==> src/rtl/conv_out_packer_pkg.sv <==
// Shared types and width derivations for the conv output packer.
package conv_out_packer_pkg;

    // Frame sequencing states.
    typedef enum logic [2:0] {
        StIdle  = 3'd0,
        StCalc  = 3'd1,
        StRun   = 3'd2,
        StFlush = 3'd3,
        StDone  = 3'd4
    } state_e;

    // Cycles spent computing the beat total after Start.
    localparam int unsigned CALC_CYCLES = 2;

    // Width of one input beat.
    function automatic int unsigned calc_in_w(input int unsigned picture_num,
                                              input int unsigned channel_out_num,
                                              input int unsigned width_data);
        return picture_num * channel_out_num * width_data;
    endfunction

    // Width of one packed output word.
    function automatic int unsigned calc_out_w(input int unsigned in_w,
                                               input int unsigned pack_num);
        return in_w * pack_num;
    endfunction

    // Width of the beat/word counters: rows^2 * channel groups.
    function automatic int unsigned calc_cnt_w(input int unsigned width_feature_size,
                                               input int unsigned width_channel_num_reg);
        return 2 * width_feature_size + width_channel_num_reg;
    endfunction

endpackage

==> src/rtl/conv_out_fifo.sv <==
// Synchronous FIFO with async reset; combinational read of the head entry.
module conv_out_fifo #(
    parameter int unsigned WIDTH = 64,
    parameter int unsigned DEPTH = 16
) (
    input  logic             clk,
    input  logic             rst,
    input  logic             wr_en,
    input  logic             rd_en,
    input  logic [WIDTH-1:0] din,
    output logic [WIDTH-1:0] dout,
    output logic             full,
    output logic             empty
);

    localparam int unsigned AW = $clog2(DEPTH);

    logic [WIDTH-1:0] mem_q [DEPTH];
    logic [AW:0]      wr_ptr_q, wr_ptr_d;
    logic [AW:0]      rd_ptr_q, rd_ptr_d;
    logic             do_wr, do_rd;

    // Extra pointer MSB distinguishes full from empty when the indices match.
    assign full  = (wr_ptr_q[AW] != rd_ptr_q[AW]) && (wr_ptr_q[AW-1:0] == rd_ptr_q[AW-1:0]);
    assign empty = (wr_ptr_q == rd_ptr_q);
    assign dout  = mem_q[rd_ptr_q[AW-1:0]];

    assign do_wr = wr_en && !full;
    assign do_rd = rd_en && !empty;

    // Pointer advance on accepted push/pop.
    always_comb begin
        wr_ptr_d = wr_ptr_q + {{AW{1'b0}}, do_wr};
        rd_ptr_d = rd_ptr_q + {{AW{1'b0}}, do_rd};
    end

    // Pointer registers; reset empties the FIFO.
    always_ff @(posedge clk or posedge rst) begin
        if (rst) begin
            wr_ptr_q <= '0;
            rd_ptr_q <= '0;
        end else begin
            wr_ptr_q <= wr_ptr_d;
            rd_ptr_q <= rd_ptr_d;
        end
    end

    // Storage array; contents are meaningless until written.
    always_ff @(posedge clk) begin
        if (do_wr) begin
            mem_q[wr_ptr_q[AW-1:0]] <= din;
        end
    end

endmodule

==> src/rtl/conv_out_packer.sv <==
// Buffers quantised conv beats, packs PACK_NUM beats per word and frames a layer
// for the write DMA (M_Last on the final word, Done pulse once it is taken).
module conv_out_packer
    import conv_out_packer_pkg::*;
#(
    parameter int unsigned CHANNEL_OUT_NUM       = 8,
    parameter int unsigned PICTURE_NUM           = 1,
    parameter int unsigned WIDTH_DATA            = 8,
    parameter int unsigned PACK_NUM              = 2,
    parameter int unsigned FIFO_DEPTH            = 16,
    parameter int unsigned WIDTH_FEATURE_SIZE    = 12,
    parameter int unsigned WIDTH_CHANNEL_NUM_REG = 10,
    localparam int unsigned IN_W  = calc_in_w(PICTURE_NUM, CHANNEL_OUT_NUM, WIDTH_DATA),
    localparam int unsigned OUT_W = calc_out_w(IN_W, PACK_NUM),
    localparam int unsigned CNT_W = calc_cnt_w(WIDTH_FEATURE_SIZE, WIDTH_CHANNEL_NUM_REG)
) (
    input  logic                             clk,
    input  logic                             rst,
    input  logic                             Start,
    input  logic [WIDTH_FEATURE_SIZE-1:0]    Row_Num_Out_REG,
    input  logic [WIDTH_CHANNEL_NUM_REG-1:0] Channel_Out_Num_REG,
    input  logic [IN_W-1:0]                  S_Data,
    input  logic                             S_Valid,
    output logic                             S_Ready,
    output logic [OUT_W-1:0]                 M_Data,
    output logic                             M_Valid,
    input  logic                             M_Ready,
    output logic                             M_Last,
    output logic                             Done,
    output logic                             Busy
);

    localparam int unsigned SQ_W = 2 * WIDTH_FEATURE_SIZE;
    localparam int unsigned PK_W = (PACK_NUM > 1) ? $clog2(PACK_NUM) : 1;

    state_e                           state_q, state_d;
    logic                             calc_cnt_q, calc_cnt_d;
    logic [WIDTH_FEATURE_SIZE-1:0]    row_q, row_d;
    logic [WIDTH_CHANNEL_NUM_REG-1:0] ch_q, ch_d;
    logic [SQ_W-1:0]                  row_sq_q, row_sq_d;
    logic [CNT_W-1:0]                 tot_q, tot_d;
    logic [CNT_W-1:0]                 in_cnt_q, in_cnt_d;
    logic [CNT_W-1:0]                 pop_cnt_q, pop_cnt_d;
    logic [CNT_W-1:0]                 out_cnt_q, out_cnt_d;
    logic [PK_W-1:0]                  pk_idx_q, pk_idx_d;
    logic [OUT_W-1:0]                 pack_q, pack_d;
    logic [OUT_W-1:0]                 m_data_q, m_data_d;
    logic                             m_valid_q, m_valid_d;
    logic                             m_last_q, m_last_d;

    logic             fifo_wr, fifo_rd, fifo_full, fifo_empty;
    logic [IN_W-1:0]  fifo_dout;
    logic             frame_start, s_ready, out_free, m_xfer, last_beat, word_full;
    logic [OUT_W-1:0] word_v;

    conv_out_fifo #(
        .WIDTH (IN_W),
        .DEPTH (FIFO_DEPTH)
    ) u_fifo (
        .clk   (clk),
        .rst   (rst),
        .wr_en (fifo_wr),
        .rd_en (fifo_rd),
        .din   (S_Data),
        .dout  (fifo_dout),
        .full  (fifo_full),
        .empty (fifo_empty)
    );

    // Handshake and pack-side control decodes.
    always_comb begin
        frame_start = (state_q == StIdle) && Start;
        // Stop accepting once the whole frame is in, so surplus beats stay upstream.
        s_ready     = (state_q == StRun) && !fifo_full && (in_cnt_q != tot_q);
        fifo_wr     = S_Valid && s_ready;
        out_free    = !m_valid_q || M_Ready;
        m_xfer      = m_valid_q && M_Ready;
        fifo_rd     = !fifo_empty && out_free && ((state_q == StRun) || (state_q == StFlush));
        last_beat   = (pop_cnt_q == (tot_q - CNT_W'(1)));
        word_full   = (pk_idx_q == PK_W'(PACK_NUM - 1));
    end

    // FSM next state plus the two-cycle registered TOT multiply.
    always_comb begin
        state_d    = state_q;
        calc_cnt_d = calc_cnt_q;
        row_d      = row_q;
        ch_d       = ch_q;
        row_sq_d   = row_sq_q;
        tot_d      = tot_q;
        unique case (state_q)
            StIdle: begin
                if (Start) begin
                    row_d      = Row_Num_Out_REG;
                    ch_d       = Channel_Out_Num_REG;
                    calc_cnt_d = 1'b0;
                    state_d    = StCalc;
                end
            end
            StCalc: begin
                calc_cnt_d = 1'b1;
                if (!calc_cnt_q) begin
                    row_sq_d = SQ_W'(row_q) * SQ_W'(row_q);
                end else begin
                    tot_d   = CNT_W'(row_sq_q) * CNT_W'(ch_q);
                    state_d = (tot_d == '0) ? StDone : StRun;
                end
            end
            StRun: begin
                if (in_cnt_q == tot_q) begin
                    state_d = StFlush;
                end
            end
            StFlush: begin
                if (m_xfer && m_last_q) begin
                    state_d = StDone;
                end
            end
            StDone: begin
                state_d = StIdle;
            end
            default: begin
                state_d = StIdle;
            end
        endcase
    end

    // Counters, pack register and single output stage.
    always_comb begin
        in_cnt_d  = in_cnt_q;
        pop_cnt_d = pop_cnt_q;
        out_cnt_d = out_cnt_q;
        pk_idx_d  = pk_idx_q;
        pack_d    = pack_q;
        m_data_d  = m_data_q;
        m_valid_d = m_valid_q;
        m_last_d  = m_last_q;
        word_v    = pack_q;
        word_v[pk_idx_q*IN_W +: IN_W] = fifo_dout;

        if (frame_start) begin
            in_cnt_d  = '0;
            pop_cnt_d = '0;
            out_cnt_d = '0;
            pk_idx_d  = '0;
            pack_d    = '0;
        end

        if (fifo_wr) begin
            in_cnt_d = in_cnt_q + CNT_W'(1);
        end

        if (m_xfer) begin
            out_cnt_d = out_cnt_q + CNT_W'(1);
            m_valid_d = 1'b0;
            m_last_d  = 1'b0;
        end

        if (fifo_rd) begin
            pop_cnt_d = pop_cnt_q + CNT_W'(1);
            if (word_full || last_beat) begin
                // pack_q is cleared after every load, so unused slots of a short word are zero.
                m_data_d  = word_v;
                m_valid_d = 1'b1;
                m_last_d  = last_beat;
                pack_d    = '0;
                pk_idx_d  = '0;
            end else begin
                pack_d   = word_v;
                pk_idx_d = pk_idx_q + PK_W'(1);
            end
        end
    end

    // State and datapath registers.
    always_ff @(posedge clk or posedge rst) begin
        if (rst) begin
            state_q    <= StIdle;
            calc_cnt_q <= 1'b0;
            row_q      <= '0;
            ch_q       <= '0;
            row_sq_q   <= '0;
            tot_q      <= '0;
            in_cnt_q   <= '0;
            pop_cnt_q  <= '0;
            out_cnt_q  <= '0;
            pk_idx_q   <= '0;
            pack_q     <= '0;
            m_data_q   <= '0;
            m_valid_q  <= 1'b0;
            m_last_q   <= 1'b0;
        end else begin
            state_q    <= state_d;
            calc_cnt_q <= calc_cnt_d;
            row_q      <= row_d;
            ch_q       <= ch_d;
            row_sq_q   <= row_sq_d;
            tot_q      <= tot_d;
            in_cnt_q   <= in_cnt_d;
            pop_cnt_q  <= pop_cnt_d;
            out_cnt_q  <= out_cnt_d;
            pk_idx_q   <= pk_idx_d;
            pack_q     <= pack_d;
            m_data_q   <= m_data_d;
            m_valid_q  <= m_valid_d;
            m_last_q   <= m_last_d;
        end
    end

    assign S_Ready = s_ready;
    assign M_Data  = m_data_q;
    assign M_Valid = m_valid_q;
    assign M_Last  = m_last_q;
    assign Done    = (state_q == StDone);
    assign Busy    = (state_q != StIdle);

endmodule

==> config.mk <==
export PLATFORM = ihp-sg13g2
export DESIGN_NAME = conv_out_packer
export DESIGN_NICKNAME = d
export VERILOG_FILES = /design/src/rtl/conv_out_packer_pkg.sv /design/src/rtl/conv_out_fifo.sv /design/src/rtl/conv_out_packer.sv
export SDC_FILE = /design/constraint.sdc
export NUM_CORES = 2
export LEC_CHECK = 0
export BUFFER_PORTS_ARGS = -buffer_cell sg13g2_buf_4
export CAP_MARGIN = 15
export CORE_AREA = 18 18 497 738
export CTS_CLUSTER_DIAMETER = 30
export DETAILED_ROUTE_END_ITERATION = 10
export DIE_AREA = 0 0 515 756
export SLEW_MARGIN = 20
export SYNTH_ARGS = -nofsm -noshare
export SYNTH_HDL_FRONTEND = slang
export SYNTH_SLANG_ARGS = --single-unit
==> constraint.sdc <==
create_clock -name clk -period 11.3 [get_ports clk]
set_input_delay 0.565 -clock clk [delete_from_list [all_inputs] [get_ports clk]]
set_output_delay 0.565 -clock clk [all_outputs]
set_load 0.005 [all_outputs]
; ---- Word-level counts from Yosys, hierarchy flattened
; Memory sizes are Yosys's and may differ from the RTL's.
; Cells that the tools add are included.
; Widths: inputs -> output; s select.
[classes]
bitwise_logic = 1
shift = 2
div_mod_pow = 0
mul = 2
reduce_logical = 29
mux = 26
n_eq_ne = 14
addsub = 7
order_cmp = 0
[ops]
columns = cell, count
row1 = $mux 128, 3
row2 = $bwmux 128, 1
row3 = $shift 64x34->128 const A, 1
row4 = $shiftx 64x34->128, 1
row5 = $mux 34, 3
row6 = $add 34x1->34 const B, 2
row7 = $eq 34x34->1, 2
row8 = $logic_not 34->1, 1
row9 = $mul 24x10->34, 1
row10 = $ne 34x34->1, 1
row11 = $neg 7->34, 1
row12 = $sub 34x1->34 const B, 1
row13 = $mul 12x12->24, 1
row14 = $mux 3, 5
row15 = $mux 1, 12
row16 = $pmux 3 s4, 1
row17 = $logic_and 1x1->1, 11
row18 = $add 5x1->5, 2
row19 = $reduce_and 2->1, 5
row20 = $eq 3x2->1 const B, 2
row21 = $reduce_bool 2->1, 3
row22 = $eq 5x5->1, 1
row23 = $eq 4x4->1, 1
row24 = $ne 2x1->1 const B, 2
row25 = 12 further kinds, 17
[word_totals]
ff_bits = 421
mem_count = 1
out_inout_bits = 133
mem_bits_ro = 0
latch_bits = 0
mem_bits_rw = 1024
[mem_list]
columns = name, depth, width, read_ports, rd_ports_with_merged_regs, wr, line
row1 = u_fifo.mem_q, 16, 64, 1, 0, 1, conv_out_fifo.sv:18  ; logic [WIDTH-1:0] mem_q [DEPTH];

; ---- Longest topological paths before layout
[depth]
word_depth = 9
ltp_mapped = 32
depth_no_buf = 22

; ---- Cells and area by module
; A second synthesis with hierarchy kept.
[hier_totals]
cells_unflattened = 8244
hier_area_um2 = 152606.7
[by_module_without_submodules]
columns = module, cells_each, area_per_inst_um2, instances
row1 = conv_out_fifo, 3527, 88555.2, 1
row2 = conv_out_packer, 4717, 64051.4, 1

; ---- Worst setup path before layout
; Ideal clock, no wire load.
[synth_timing]
path_kind = register -> register
startpoint = reg ch_q[4]
endpoint = reg state_q[2]
synth_period_minus_slack_ps = 3546
t_required_ps = 11162
arrival_time_ps = 3408
path_slack_ps = 7754
stages_incl_launch_ff = 30
setup_ps = 138
cell_sequence = dfrbpq_1 buf_8 nand2_1 xor2_1 xnor2_1 a21o_1 buf_8 nand3_1 buf_1 nand4_1 nand4_1 and3_2 buf_4 xor2_1 xnor2_1 buf_8 xnor2_1 nor3_2 and4_1 a221oi_1 o21ai_1 buf_4 a221oi_1 nor3_1 a221oi_1 buf_8 o21ai_1 mux2_1 or4_1 a221oi_1
[synth_between]
elab_chain_cells = 5
[synth_rtl]
columns = item, line
row1 = "start, declared", conv_out_packer.sv:39  ; logic [WIDTH_CHANNEL_NUM_REG-1:0] ch_q, ch_d;
row2 = "start signal, assigned", conv_out_packer.sv:196  ; ch_q <= ch_d;
row3 = $mul 24x10->34, conv_out_packer.sv:105  ; tot_d = CNT_W'(row_sq_q) * CNT_W'(ch_q);
row4 = $logic_not 34->1, conv_out_packer.sv:106  ; state_d = (tot_d == '0) ? StDone : StRun;
row5 = $mux 3, conv_out_packer.sv:106
row6 = $mux 3, conv_out_packer.sv:102  ; if (!calc_cnt_q) begin
row7 = $pmux 3 s4, conv_out_packer.sv:91  ; unique case (state_q)
row8 = "end signal, assigned", conv_out_packer.sv:178  ; state_q <= StIdle;
row9 = "end signal, assigned", conv_out_packer.sv:193  ; state_q <= state_d;
row10 = "end, declared", conv_out_packer.sv:36  ; state_e state_q, state_d;
; Every way passes these cells. The select of a mux whose other input is x is not followed.
; A chain may end at the register's enable or synchronous reset.

; ---- Worst setup path in the final report
[layout_timing]
startpoint = reg ch_q[1]
endpoint = reg state_q[2]
; The elaborated chain is that of the path after synthesis.

==> impl_metrics.yaml <==
clock_tree:
  hold_buffers: 0
  clkSinkCount: 1444
  ctsResizeCount: 0
  clockBufferDepth: 4
  cts_setup_buffers: 0
  cts_tree: "done"
  root_buffer: "buf_16"
  cts_buffers: 390
  htreeDepth: 6
  cts.reportedPaths.clkPinSlew_ns: 0.02
  clk_latency_ns: 0.42
run:
  drv_cap: 0
synth:
  synth_top_area_share_pct: 48.2
  avgSynthCellArea_um2: 19.6
  syn_inst: 7498
  ys_ff_latch: 1444
  synth_area_um2: 147000
  synth.area.top_cells: "dfrbpq_1 (48%), mux2_1 (13%), mux4_1 (8.3%)"
  ys_types: 40
  synth_most_common_cell: "dfrbpq_1"
  ys_top_cells_by_count: "dfrbpq_1 (1444), mux2_1 (1069), buf_1 (748)"
  synth_area_leader_cell: "dfrbpq_1"
  yosysWarnings: 1
  synth_seq_area_share_pct: 48.2
  ys.flop_type: "dfrbpq_1"
floorplan:
  die_x_um: 515
  die-area_um2: 389000
  row_count: 190
  core_area_um2: 344000
  fp.dieH_um: 756
  io-pin-count: 224
  initial_core_util_pct: 42.7
  taps: 0
setup_path:
  startpoint: "ch_q[1]"
  crit_arrival_ns: 5.18
  crit_fanout: 8
  worstSetupPathType: "reg -> reg"
  cpMaxStageDelayCell: "xnor2_1"
  worstPathRequired_ns: 11.57
  crit_path_end_kind: "flip-flop"
  timing.rr.start: "ch_q[1]"
  start_kind: "flip-flop"
  max_stage_delay_ns: 0.33
placement:
  port_buffers: 223
  pre_cts_slack_ns: 6.52
  gp_congestion: 0.522
  placed_area_um2: 154000
  place_hpwl_um: 225000
  dp_cells: 8561
timing:
  skew_ns: 0.0182
  final_hold_viol_count: 0
  worstMarginPinSlew_ns: 0.653
  finalSetupTns_ns: 0
  drv_fanout: 0
  rsz0062_at_grt: "no"
  slew_violations: 0
  fmax_mhz: 204
  min_period_ns: 4.91
  fin_ws_ns: 6.39
  fin_crit_sh_pct: 43.4
  setup_viol: 0
  slew_headroom_pct: 74.0
global_route:
  antenna_found_initial: 1
  grt_max_degree: 9
  grt_pass1_wl_um: 445000
  overflow: 0
  grt_pass1_vias: 58300
  grt.total_usage_pct: 9.55
detailed_routing:
  viasPerCell: 6.24
  routedWlPerCell_um: 32.3
  wl_metal4_um: 8110
  dr_wl_metal3_um: 123000
  ant_nets: 0
  wl_metal2_um: 166000
  drt_wl_total_um: 297000
  route.detailed.drc: 0
  drt_iter0_drc: 3215
  num_vias: 57300
  drt_first_pass_iters: 5
min_path:
  hp-start: "pack_q[121]"
  hp-class: "reg -> reg"
outcome:
  outcome: "finished, final reports clean"
final_layout:
  design_area_um2: 175000
  fillers: 18300
  layout.area.seq_um2: 70700
  fin_cells: 9181
  nets: 9044
  multi_input_area_um2: 66700
  drive_gt1_share_pct: 8.78
  antenna_cells: 0
  syn2layout_area_growth_pct: 19.3
flip-flops by register name, indices dropped and copies added (netlist names):
register and flops:
u_fifo.wr_ptr_q 5, calc_cnt_q 1, pk_idx_q 1, pack_q 128
ch_q 10, pop_cnt_q 34, u_fifo.mem_q 1024, M_Valid 1
row_sq_q 23, in_cnt_q 34, row_q 12, tot_q 34
u_fifo.rd_ptr_q 5, state_q 3, M_Last 1, M_Data 128
worst paths after layout:
path | endpoint | cells after the start | slack [ns]
worst max-delay path | state_q[2] | 26 | 6.39
worst min-delay path | pack_q[121] | 1 | 0.27
worst max register to register | state_q[2] | 26 | 6.39
worst min register to register | pack_q[121] | 1 | 0.27
max in group asynchronous | M_Data[65] | 11 | 8.44
min in group asynchronous | ch_q[7] | 2 | 0.61
per-stage QoR:
stage	utilization, %	hold WS (ns)
final	50.9	0.265
after CTS	50.9	0.167
after global placement	44.9	0.261
after floorplan	-	0.249
after detailed placement	44.9	0.262
after global routing	50.9	0.159
cell type report:
cell class,instances,area share [%]
tie cells,1024,4.24
clock inverters,168,0.672
repair buffers,972,4.95
flip-flops and latches,1444,40.4
multi-input cells,4950,38.1
clock buffers,452,11.1
inverters,171,0.532
layer usage:
metal   track usage [%]  share of wire [%]  up-vias
Metal1                -                  -    29500
Metal2             24.6                 56    26600
Metal3             14.3                 41     1152
Metal4            0.207                2.7       11
Metal5                0              0.022        -
worst max-delay path, delay by kind of cell (launching register included):
kind / cells / cell delay (ns)
AOI/OAI and AO/OA: 14 / 2.41
xor gates and xnor gates: 1 / 0.33
buffers and inverters: 5 / 0.98
DFF: 1 / 0.23
muxes: 1 / 0.16
and+or+nand+nor: 5 / 0.63
layout by cell type (no fill, tap or decap), types with 16 or more instances in the layout:
cell type,count
a21oi_1,301
inv_1,240
tiehi,1024
nor2b_1,179
nand3_1,114
nand2b_1,50
o21ai_1,531
nor2_1,272
dfrbpq_1,1444
mux2_1,1069
or2_1,73
xor2_1,186
mux4_1,320
buf_16,404
and3_1,25
nor4_1,27
a21o_1,65
inv_4,23
buf_4,223
a221oi_1,48
a22oi_1,152
buf_1,749
xnor2_1,409
nand3b_1,16
nor3_1,58
and2_1,178
nand4_1,80
buf_8,48
inv_2,76
nand2_1,744
kinds of logic after synthesis:
group | share of synthesized area (%)
compound gates | 7.34
xor+xnor | 5.88
buf+inv | 6.37
flops | 48.2
mux | 21.5
other cells | 0.00494
simple gates | 10.7
Power is not shown: default switching activity piles up to over one toggle a cycle in this logic, so the estimate is an artifact.
